<file path="src/rtl/clock_divider_prog.sv">
// Runtime-programmable clock divider: divided clock plus registered edge strobes,
// glitch-free divisor changes at period boundaries, selectable stop behaviour.
module clock_divider_prog #(
   parameter int WIDTH        = 16,
   parameter int DEFAULT_DVSR = 4,
   parameter int STOP_MODE    = 0
) (
   input  logic             i_CLK,
   input  logic             i_RST,
   input  logic             i_EN,
   input  logic [WIDTH-1:0] i_DVSR,
   input  logic             i_LOAD,
   output logic             o_CLK_DIV,
   output logic             o_RISE,
   output logic             o_FALL,
   output logic             o_LOAD_ACK,
   output logic             o_BUSY
);

   typedef enum logic [1:0] {IDLE, RUN, DRAIN} state_t;

   state_t           state, nxt_state;
   logic [WIDTH-1:0] pos, nxt_pos;
   logic [WIDTH-1:0] dvsr, nxt_dvsr;
   logic [WIDTH-1:0] pend, nxt_pend;
   logic             pend_vld, nxt_pend_vld;
   logic             nxt_ack;
   logic             nxt_clk;
   logic [WIDTH-1:0] dvsr_req;
   logic             at_end;
   logic             stop;
   logic             close;

   assign dvsr_req = (i_DVSR < WIDTH'(2)) ? WIDTH'(2) : i_DVSR;
   assign at_end   = (pos == dvsr - WIDTH'(1));

   // The edge that ends a period immediately (or terminates a drain) also closes it,
   // so a queued divisor is committed there instead of lingering into IDLE.
   always_comb begin
      // NOTE: every always_comb output gets a default first so no path leaves it unassigned (no latch).
      nxt_state    = state;
      nxt_pos      = pos;
      nxt_dvsr     = dvsr;
      nxt_pend     = pend;
      nxt_pend_vld = pend_vld;
      nxt_ack      = 1'b0;
      stop         = 1'b0;
      close        = 1'b0;

      case (state)
         IDLE: begin
            nxt_pos = '0;
            if (i_LOAD) begin
               nxt_dvsr = dvsr_req;
               nxt_ack  = 1'b1;
            end
            if (i_EN) nxt_state = RUN;
         end
         default: begin
            stop  = (STOP_MODE == 0) ? !i_EN : (at_end && !i_EN);
            close = at_end || stop;

            if (close && i_LOAD) begin
               nxt_dvsr     = dvsr_req;
               nxt_pend_vld = 1'b0;
               nxt_ack      = 1'b1;
            end else if (close && pend_vld) begin
               nxt_dvsr     = pend;
               nxt_pend_vld = 1'b0;
               nxt_ack      = 1'b1;
            end else if (i_LOAD) begin
               nxt_pend     = dvsr_req;
               nxt_pend_vld = 1'b1;
            end

            if (stop) begin
               nxt_state = IDLE;
               nxt_pos   = '0;
            end else begin
               nxt_state = i_EN ? RUN : DRAIN;
               nxt_pos   = at_end ? '0 : pos + WIDTH'(1);
            end
         end
      endcase

      // Low for positions 0..L-1, high for L..D-1, so odd D gets the longer high phase.
      nxt_clk = (nxt_state != IDLE) && (nxt_pos >= (nxt_dvsr >> 1));
   end

   // NOTE: state registers use non-blocking assignments so all flops update from pre-edge values.
   always_ff @(posedge i_CLK) begin
      if (i_RST) begin
         state      <= IDLE;
         pos        <= '0;
         dvsr       <= WIDTH'(DEFAULT_DVSR);
         pend       <= '0;
         pend_vld   <= 1'b0;
         o_CLK_DIV  <= 1'b0;
         o_RISE     <= 1'b0;
         o_FALL     <= 1'b0;
         o_LOAD_ACK <= 1'b0;
         o_BUSY     <= 1'b0;
      end else begin
         state      <= nxt_state;
         pos        <= nxt_pos;
         dvsr       <= nxt_dvsr;
         pend       <= nxt_pend;
         pend_vld   <= nxt_pend_vld;
         o_CLK_DIV  <= nxt_clk;
         o_RISE     <= nxt_clk && !o_CLK_DIV;
         o_FALL     <= !nxt_clk && o_CLK_DIV;
         o_LOAD_ACK <= nxt_ack;
         o_BUSY     <= (nxt_state != IDLE);
      end
   end

endmodule

</file>
<file path="config.mk">
export PLATFORM = ihp-sg13g2
export DESIGN_NAME = clock_divider_prog
export DESIGN_NICKNAME = d
export VERILOG_FILES = /design/src/rtl/clock_divider_prog.sv
export SDC_FILE = /design/constraint.sdc
export NUM_CORES = 1
export LEC_CHECK = 0
export ABC_AREA = 1
export BUFFER_PORTS_ARGS = -buffer_cell sg13g2_buf_2
export CAP_MARGIN = 20
export CORE_MARGIN = 20
export CORE_UTILIZATION = 66
export CTS_CLUSTER_SIZE = 7
export DETAILED_ROUTE_END_ITERATION = 10
export GPL_TIMING_DRIVEN = 0
export HOLD_SLACK_MARGIN = 0.05
export PLACE_DENSITY = 0.85
export SYNTH_ARGS = -nofsm -noshare
export SYNTH_HDL_FRONTEND = slang
export SYNTH_SLANG_ARGS = --single-unit
</file>
<file path="constraint.sdc">
create_clock -name i_CLK -period 5.2 [get_ports i_CLK]
set_input_delay 1.04 -clock i_CLK [delete_from_list [all_inputs] [get_ports i_CLK]]
set_output_delay 1.04 -clock i_CLK [all_outputs]
set_load 0.01 [all_outputs]
</file>
Yosys cells after proc, flatten, opt, wreduce, memory -nomap -nowiden
Cells that the tools add are included.
{"block": "classes", "eq_ne": 2, "muxes": 18, "n_addsub": 2, "n_bitwise": 3, "n_lt_le_gt_ge": 2, "n_reduce_logical": 16}
{"cell": "16-bit 2-to-1 mux", "n": 8}
{"cell": "16-bit by 1-bit adder with 16-bit output, second input constant", "n": 1}
{"cell": "16-bit equality test", "n": 1}
{"cell": "16-bit by 15-bit greater-or-equal comparator with 1-bit output", "n": 1}
{"cell": "16-bit by 2-bit < comparator with 1-bit output, second input constant", "n": 1}
{"cell": "16-bit by 1-bit subtractor with 16-bit output, second input constant", "n": 1}
{"cell": "1-bit 2-to-1 mux", "n": 8}
{"cell": "3-bit nonzero test", "n": 2}
{"cell": "1-bit logical AND", "n": 5}
{"cell": "2-bit 2-to-1 mux", "n": 2}
{"cell": "2-bit AND reduction", "n": 2}
{"cell": "4-bit AND reduction", "n": 1}
{"cell": "1-bit logical NOT", "n": 3}
{"cell": "1-bit NOT", "n": 3}
{"cell": "2-bit logical NOT", "n": 1}
{"cell": "2-bit != test, second input constant", "n": 1}
{"cell": "2-bit nonzero test", "n": 1}
{"cell": "1-bit logical OR", "n": 1}
{"block": "totals", "ff_bits": 56, "output_inout_bits": 5, "elab_cells": 54}

Depth between registers and ports, before layout
Gate-level depths: netlist of run 1.
{"block": "depth", "depth_word": 11, "mapped_depth": 38}

Worst setup path before layout of run 1
OpenSTA, ideal clock, no wires.
{"block": "synth_timing", "path_type": "reg-to-reg", "start": "register dvsr[1]", "end": "register o_RISE", "path_buffers": 1, "setup_ns": 0.119, "arrival_ns": 2.482, "t_required_ns": 5.081, "path_stages_with_launch": 31, "synth_period_minus_slack_ns": 2.600, "setup_slack_ns": 2.600, "cell_sequence": "dfrbpq_1 nor2_2 nand4_1 nor3_2 nand4_1 nor3_2 nand3_1 xor2_1 nand2_1 nor2b_2 nand3_1 nand2_2 nand2_2 inv_2 buf_8 nand2_2 nand3_1 nand2_2 nand2_2 inv_1 nand2_2 nand2_2 nor3_2 inv_2 nor4_2 nand2_1 nand2_1 nand2_2 nand2_2 nand2_2 nor2_2"}
{"block": "synth_via", "elab_chain_len": 10}
{"element": "start: declaration", "line_no": "24", "source": "logic [WIDTH-1:0] dvsr, nxt_dvsr;"}
{"element": "start signal: assignment", "line_no": "95", "source": "dvsr <= WIDTH'(DEFAULT_DVSR);"}
{"element": "start signal: assignment", "line_no": "106", "source": "dvsr <= nxt_dvsr;"}
{"element": "16-bit by 1-bit subtractor with 16-bit output", "line_no": "35", "source": "assign at_end = (pos == dvsr - WIDTH'(1));"}
{"element": "16-bit equality test", "line_no": "35"}
{"element": "1-bit logical OR", "line_no": "61", "source": "close = at_end || stop;"}
{"element": "1-bit logical AND", "line_no": "67", "source": "end else if (close && pend_vld) begin"}
{"element": "16-bit 2-to-1 mux", "line_no": "67"}
{"element": "16-bit 2-to-1 mux", "line_no": "63", "source": "if (close && i_LOAD) begin"}
{"element": "16-bit 2-to-1 mux", "line_no": "50", "source": "case (state)"}
{"element": "16-bit by 15-bit greater-or-equal comparator with 1-bit output *", "line_no": "87", "source": "nxt_clk = (nxt_state != IDLE) && (nxt_pos >= (nxt_dvsr >> 1));"}
{"element": "1-bit logical AND *", "line_no": "87"}
{"element": "1-bit logical AND *", "line_no": "110", "source": "o_RISE <= nxt_clk && !o_CLK_DIV;"}
{"element": "end signal: assignment", "line_no": "110"}
{"element": "end: declaration", "line_no": "14", "source": "output logic o_RISE,"}
Mark *: on every way between the ends. The rest lies on a longest branch, timed or not. The select of a mux whose other input is x is not followed.
A chain may end at the register's enable or synchronous reset.

Final worst setup path of run 1
Ends and elaborated chain as after synthesis.

==> key figures, run 1 <==
Worst hold path
  • Hold/Removal Path Class: flip-flop to flip-flop

Finish
  • Fin cells: 626
  • Total inserted antenna cells: 0
  • Most common cell after layout, fill and taps aside: sg13g2_nand2_1
  • Area Growth Syn to Fin: 12.95%
  • Top library cells by usage in the layout, fill and taps aside: 92 x sg13g2_nand2_1, 76 x sg13g2_inv_1, 61 x sg13g2_nor2_1
  • Share of cells above drive strength 1: 0.1358
  • Post-route design area: 7550 um^2
  • Final Net Count: 646
  • Count of fill cells added during filler insertion: 441

Pwr
  • Internal power: 0.6800 mW
  • Leakage power total: 155.1 nW
  • Sw frac: 0.1979
  • Worst-case vdd ir drop: 1.976 mV
  • Post-layout power: 0.8479 mW
  • Power density cells: 112.3 nW/um^2
  • Combinational power share: 0.128
  • Relative contribution of sequential cells to total power: 0.688
  • Switch Pwr: 0.1678 mW
  • Clock group share of total power: 0.184

Synth
  • Mux contribution to synthesized area: 0
  • Netlist Area Pre-Place: 6684 um^2
  • Area fraction in compound gates after synthesis: 0.1454
  • Post-Syn Instances: 521
  • Fraction of the yosys area taken by sequential cells: 0.3958
  • Number of flip-flops and latches in the synthesized netlist: 54
  • Main combinational cell family by area after synthesis: simple AND/OR/NAND/NOR gates
  • Xor-xnor portion of the synthesized cell area: 0.03041
  • Simple-gate share of the synthesized area: 0.3149
  • Number of distinct library cell variants in the gate-level netlist after synthesis: 30
  • Count of yosys warnings during synthesis: 1
  • Per-instance average area after synthesis: 12.83 um^2

Timing
  • Slew at the pin with the worst max-slew slack: 413.3 ps
  • Max Clk Rate: 273.1 MHz
  • Time the worst path needs with I/O delays and setup: 3662 ps
  • Slack of the critical path: 1538 ps
  • Setup violations, final: 0
  • Setup Total Neg Slack: 0 ps
  • Number of hold-slack violations in the final timing report: 0
  • Setup Skew: 4.658 ps
  • Final Cycle Share: 0.7042
  • Max-fanout violation count: 0
  • Max-slew violation total from the final report: 0
  • Relative slew margins: 0.8352
  • Unrepaired setup endpoints after global routing: false

Clocking
  • Total CTS buffers: 9
  • Setup fix buffers added after clock tree synthesis: 0
  • Clock tree from TritonCTS: done
  • Post-CTS clock slew at the launch and capture registers of the worst setup and hold paths: 50 ps
  • Count of clock tree sinks: 54
  • Clock root buffer: sg13g2_buf_4
  • Later-pin clock latency in the skew report: 230 ps
  • Clock tree buffer depth: 2
  • Post-cts sizing count: 0
  • CTS H-Tree Depth: 3
  • Hold buffer count at CTS: 0

Critical path
  • Cell with the biggest individual delay on the critical path: sg13g2_nand4_1
  • Delay of the slowest cell on the worst path: 270 ps
  • Reg2Reg Launch Point: dvsr[1]
  • Critical Path Sink Type: flip-flop
  • Destination of the worst register-to-register timing path: o_RISE
  • Start-to-end type of the worst setup path: flip-flop to flip-flop
  • Critical path data required time: 5310 ps
  • Startpoint type of the worst setup path: flip-flop
  • Start point of the critical path: dvsr[1]
  • CP dominant cell by count: sg13g2_nand2_2
  • Timing endpoint of the critical path: o_RISE
  • Worst Reg-to-Reg Cells: 28
  • Arrival time worst endpoint: 3780 ps
  • Peak fanout along the critical path: 8
  • Reg-to-reg slack, setup: 1540 ps

Global routing
  • Pin count of the biggest net entering global routing: 9
  • Number of global-route vias before repair: 3469
  • Wire length of the first global-routing pass: 21.62 mm
  • Number of antenna violations at the first check in global routing: 0
  • Overall overflow remaining after global route: 0
  • Overall global routing resource usage: 0.09663

Floorplan
  • Die outline area: 19780 um^2
  • Chip width: 140.6 um
  • Tap Count: 0
  • Number of top-level pins: 25
  • Initial core utilization: 0.7051
  • Num rows: 25
  • Placeable core region: 9480 um^2
  • Die Ht: 140.6 um

Drt
  • Wire length per cell: 21.67 um
  • Via count: 3655
  • Number of design-rule violations left by the first detailed-router iteration: 302
  • Total Routed Length: 13.57 mm
  • ANT nets after route: 0
  • DRC violations left: 0
  • Pre-antenna DRT Iters: 4
  • Via-per-instance ratio: 5.839

Placement
  • Number of cells in the design after placement: 615
  • Routability cong.: 0.4704
  • Area after detailed placement: 7408 um^2
  • Worst slack at placement: 1566 ps
  • HPWL after detailed placement: 11.29 mm
  • Port buffer count: 23

Run
  • # Max-Cap Violations: 0

Run status
  • Result of the run: finished, final reports clean
flip-flops by register name, summed over array words and instances, names as in the netlist:
register    count
dvsr           16
pend           16
o_BUSY          1
o_CLK_DIV       1
pend_vld        1
o_LOAD_ACK      1
o_RISE          1
pos            16
o_FALL          1
area by class of cell:
cell class	instances	area [um^2]	share of cell area
plain buffers	20	290.3	0.03845
tie cells	54	391.9	0.05191
clock inverters	2	10.89	0.001442
flip-flops and latches	54	2645	0.3504
clock buffers	9	130.6	0.01730
multi-input cells	365	3280	0.4345
inverters	81	460.9	0.06104
repair buffers	41	339.3	0.04494
stage by stage:
stage            util  hold slack, ps
2_1_floorplan       -           266.2
3_3_place_gp   0.7677           260.7
3_5_place_dp   0.7814           279.3
4_1_cts        0.7964           294.6
5_1_grt        0.7964           312.1
6_report       0.7964           287.1
how the worst min path moves through the flow:
stage / from / end / slack (ps) / cells past startpoint
after floorplan: pend[0] / pend[0] / 270 / 2
after global placement: o_CLK_DIV / o_RISE / 260 / 1
after detailed placement: o_CLK_DIV / o_RISE / 280 / 1
after CTS: o_CLK_DIV / o_RISE / 290 / 1
after global routing: o_CLK_DIV / o_RISE / 310 / 1
final: o_CLK_DIV / o_RISE / 290 / 1
logic make-up (layout without fill, tap and decap cells):
kind of cell,after synthesis,after routing
AOI/OAI and AO/OA,101,101
buffers and inverters,101,153
DFF,54,54
and+or+nand+nor,250,250
other,1,54
xor gates and xnor gates,14,14
power groups by stage:
stage                     combinational (mW)  sequential (mW)  clock [mW]
final                                  0.109            0.583       0.156
after global routing                   0.120            0.583       0.171
after CTS                              0.106            0.583       0.159
after detailed placement               0.106            0.591           0
after global placement                0.0982            0.591           0
after floorplan                       0.0751            0.589           0
synth_stat cells:
library cell / count / share of area
sg13g2_nor2_2: 7 / 0.011
sg13g2_inv_1: 74 / 0.060
sg13g2_buf_8: 8 / 0.028
sg13g2_nand4_1: 3 / 0.0049
sg13g2_nand2_1: 92 / 0.10
sg13g2_nor3_1: 12 / 0.016
sg13g2_buf_4: 2 / 0.0043
sg13g2_a21o_1: 1 / 0.0019
sg13g2_inv_2: 5 / 0.0054
sg13g2_nor3_2: 4 / 0.0098
sg13g2_o21ai_1: 29 / 0.039
sg13g2_nor2b_2: 1 / 0.0019
sg13g2_nor4_2: 1 / 0.0033
sg13g2_nor2_1: 61 / 0.066
sg13g2_a221oi_1: 3 / 0.0065
sg13g2_nor2b_1: 3 / 0.0041
sg13g2_and2_1: 6 / 0.0081
sg13g2_a22oi_1: 20 / 0.032
sg13g2_nand2_2: 23 / 0.037
sg13g2_buf_1: 10 / 0.011
sg13g2_xnor2_1: 12 / 0.026
sg13g2_dfrbpq_1: 54 / 0.40
sg13g2_nor4_1: 3 / 0.0049
sg13g2_xor2_1: 2 / 0.0043
sg13g2_nand2b_1: 4 / 0.0054
sg13g2_a21oi_1: 48 / 0.065
sg13g2_tiehi: 1 / 0.0011
sg13g2_nand3_1: 29 / 0.039
sg13g2_inv_4: 2 / 0.0033
sg13g2_and3_1: 1 / 0.0019
worst max-delay path: cells and delay by family (launching register included):
kind	cells	cell delay, ps
and+or+nand+nor	18	2170
buffers and inverters	5	620
AOI/OAI and AO/OA	4	350
DFF	1	230
xor gates and xnor gates	1	160
metal layers:
layer / GRT usage / wire length (um) / vias up
Metal4: 0.0009537 / 1030 / 8
Metal2: 0.2632 / 7205 / 1612
Metal3: 0.1385 / 5280 / 165
Metal5: 0 / 50 / -
Metal1: - / - / 1870
No activity file was read; power rests on OpenSTA's default activity.
==> inputs of run 2 (changes only) <==
- CORE_UTILIZATION: 66 -> 55
- PLACE_DENSITY: 0.85 -> 0.75
- clock period: 5.2 -> 3.3 ns (I/O delays scaled with it)
==> run 2 against run 1 <==
Net effect: critical path depth increased by 4; cell area increased by 5.0%; first-iteration DRC count decreased by 7.9%; clock power increased by 58%; sequential share of layout area decreased by 1.6 points; largest cell class unchanged; flip-flop and latch count unchanged; routed wire length increased by 4.0%; global-route usage decreased by 0.91 points; sequential power increased by 58%; via count decreased by 0.68%.
==> key figures, run 2 (same netlist as run 1, synthesis figures left out) <==
Run status
  • Result of the run: finished, final reports clean (unchanged)

Timing
  • Setup Skew: 3.488 ps (was 4.658 ps)
  • Max-fanout violation count: 0 (unchanged)
  • Number of hold-slack violations in the final timing report: 0 (unchanged)
  • Setup Total Neg Slack: 0 ps (unchanged)
  • Setup violations, final: 0 (unchanged)
  • Unrepaired setup endpoints after global routing: true (was false)
  • Relative slew margins: 0.8332 (was 0.8352)
  • Max-slew violation total from the final report: 0 (unchanged)
  • Max Clk Rate: 323.1 MHz (was 273.1 MHz)
  • Final Cycle Share: 0.9378 (was 0.7042)
  • Slew at the pin with the worst max-slew slack: 418.2 ps (was 413.3 ps)
  • Time the worst path needs with I/O delays and setup: 3095 ps (was 3662 ps)

Clocking
  • Clock root buffer: sg13g2_buf_4 (unchanged)
  • Later-pin clock latency in the skew report: 230 ps (about the same)
  • Post-CTS clock slew at the launch and capture registers of the worst setup and hold paths: 50 ps (about the same)
  • Total CTS buffers: 9 (unchanged)
  • Clock tree buffer depth: 2 (unchanged)
  • Clock tree from TritonCTS: done (unchanged)
  • CTS H-Tree Depth: 3 (unchanged)
  • Count of clock tree sinks: 54 (unchanged)

Critical path
  • Startpoint type of the worst setup path: flip-flop (unchanged)
  • Critical Path Sink Type: flip-flop (unchanged)
  • Start point of the critical path: dvsr[1] (unchanged)
  • Critical path data required time: 3420 ps (was 5310 ps)
  • Reg-to-reg slack, setup: 210 ps (was 1540 ps)
  • Delay of the slowest cell on the worst path: 200 ps (was 270 ps)
  • Cell with the biggest individual delay on the critical path: sg13g2_dfrbpq_2 (was sg13g2_nand4_1)
  • Peak fanout along the critical path: 6 (was 8)
  • CP dominant cell by count: sg13g2_nand2_2 (unchanged)
  • Start-to-end type of the worst setup path: flip-flop to flip-flop (unchanged)
  • Reg2Reg Launch Point: dvsr[1] (unchanged)
  • Arrival time worst endpoint: 3210 ps (was 3780 ps)

Pwr
  • Sw frac: 0.1988 (was 0.1979)
  • Clock group share of total power: 0.182 (was 0.184)
  • Internal power: 1.086 mW (was 0.6800 mW)
  • Switch Pwr: 0.2696 mW (was 0.1678 mW)
  • Combinational power share: 0.140 (was 0.128)
  • Worst-case vdd ir drop: 5.178 mV (was 1.976 mV)
  • Leakage power total: 264.5 nW (was 155.1 nW)
  • Post-layout power: 1.356 mW (was 0.8479 mW)
  • Power density cells: 171.0 nW/um^2 (was 112.3 nW/um^2)
  • Relative contribution of sequential cells to total power: 0.678 (was 0.688)

Global routing
  • Overall global routing resource usage: 0.08749 (was 0.09663)
  • Number of global-route vias before repair: 3512 (was 3469)
  • Wire length of the first global-routing pass: 22.03 mm (was 21.62 mm)
  • Overall overflow remaining after global route: 0 (unchanged)
  • Pin count of the biggest net entering global routing: 9 (unchanged)
  • Number of antenna violations at the first check in global routing: 0 (unchanged)

Finish
  • Footprint of the multi-input gates: 3335 um^2 (was 3280 um^2)
  • Share of cells above drive strength 1: 0.1785 (was 0.1358)
  • Top library cells by usage in the layout, fill and taps aside: 84 x sg13g2_nand2_1, 75 x sg13g2_inv_1, 59 x sg13g2_nor2_1 (was 92 x sg13g2_nand2_1, 76 x sg13g2_inv_1, 61 x sg13g2_nor2_1)
  • Post-route design area: 7927 um^2 (was 7550 um^2)
  • Area Growth Syn to Fin: 18.59% (was 12.95%)
  • Total inserted antenna cells: 0 (unchanged)
  • FF+latch area: 2654 um^2 (was 2645 um^2)
  • Leading registers by flop count: dvsr (16), pend (16), pos (16) (unchanged)
  • Final Net Count: 670 (was 646)
  • Count of fill cells added during filler insertion: 626 (was 441)
  • Most common cell after layout, fill and taps aside: sg13g2_nand2_1 (unchanged)

Drt
  • Number of design-rule violations left by the first detailed-router iteration: 278 (was 302)
  • Via-per-instance ratio: 5.585 (was 5.839)
  • Via count: 3630 (was 3655)
  • DRC violations left: 0 (unchanged)
  • Total length of routed Metal4 wires: 940 um (was 1.030 mm)
  • Post-route Metal2 wirelength: 7.664 mm (was 7.205 mm)
  • Pre-antenna DRT Iters: 4 (unchanged)
  • Wire length per cell: 21.72 um (was 21.67 um)
  • Routed length on Metal3: 5.411 mm (was 5.280 mm)
  • ANT nets after route: 0 (unchanged)
  • Total Routed Length: 14.12 mm (was 13.57 mm)

Floorplan
  • Num rows: 28 (was 25)
  • Die outline area: 22570 um^2 (was 19780 um^2)
  • Initial core utilization: 0.5745 (was 0.7051)
  • Number of top-level pins: 25 (unchanged)
  • Placeable core region: 11630 um^2 (was 9480 um^2)
  • Chip width: 150.2 um (was 140.6 um)
  • Tap Count: 0 (unchanged)
  • Die Ht: 150.2 um (was 140.6 um)

Placement
  • Port buffer count: 23 (unchanged)
  • Routability cong.: 0.4631 (was 0.4704)
  • HPWL after detailed placement: 11.23 mm (was 11.29 mm)
  • Area after detailed placement: 7408 um^2 (unchanged)

Worst hold path
  • Hold/Removal Path Class: flip-flop to flip-flop (unchanged)
  • Hold Path Origin: o_CLK_DIV (unchanged)

Run
  • # Max-Cap Violations: 0 (unchanged)
-- run 2: layout make-up --
cell class,instances,area share
Buffer,20,0.03662
Clock buffer,9,0.01648
Clock inverter,2,0.001373
Inverter,81,0.05837
Multi-Input combinational cell,365,0.4207
Sequential cell,54,0.3349
Tie cell,54,0.04944
Timing Repair Buffer,65,0.08217
-- run 2: path summary, 6_finish.rpt --
path	endpoint	cells past startpoint
worst min-delay path	o_RISE	1
worst max register to register	o_RISE	32
worst max-delay path	o_RISE	32
worst min register to register	o_RISE	1
-- run 2: metrics by stage --
step	utilization	cells	setup slack (ps)	hold WS, ps
detailed placement	0.6368	615	-329.7	259.5
CTS	0.6549	633	5.898	274.9
global route	0.6814	650	-73.75	291.6
global placement	0.6255	597	24.25	258.1
floorplan	-	574	699.6	266.2
finish	0.6814	650	205.4	272.5
-- run 2: metal layers --
metal,share of wire,track usage,vias up
Metal1,-,-,1925
Metal2,0.54,0.2404,1573
Metal3,0.38,0.1223,127
Metal4,0.067,0.001870,5
Metal5,0.0070,0,-
-- run 2: what timing repair did --
item	CTS	global route
cloned	0	0
endpoints found under the setup margin	16	16
hold buffers	0	0
pin swaps	5	23
gates resized for setup	2	38
setup buffers	7	17
-- run 2: critical path, delay by kind of cell, from the launching register on --
kind / cells / cell delay (ps)
xor+xnor: 1 / 100
simple gates: 22 / 1940
buf+inv: 9 / 740
flops: 1 / 200
-- run 2: power groups by stage --
stage / Sequential [mW] / Combinational (mW) / Clock (mW)
after floorplan: 0.928 / 0.118 / 0
after global placement: 0.931 / 0.157 / 0
after detailed placement: 0.931 / 0.167 / 0
after CTS: 0.918 / 0.171 / 0.252
after global routing: 0.920 / 0.211 / 0.274
final: 0.920 / 0.190 / 0.246
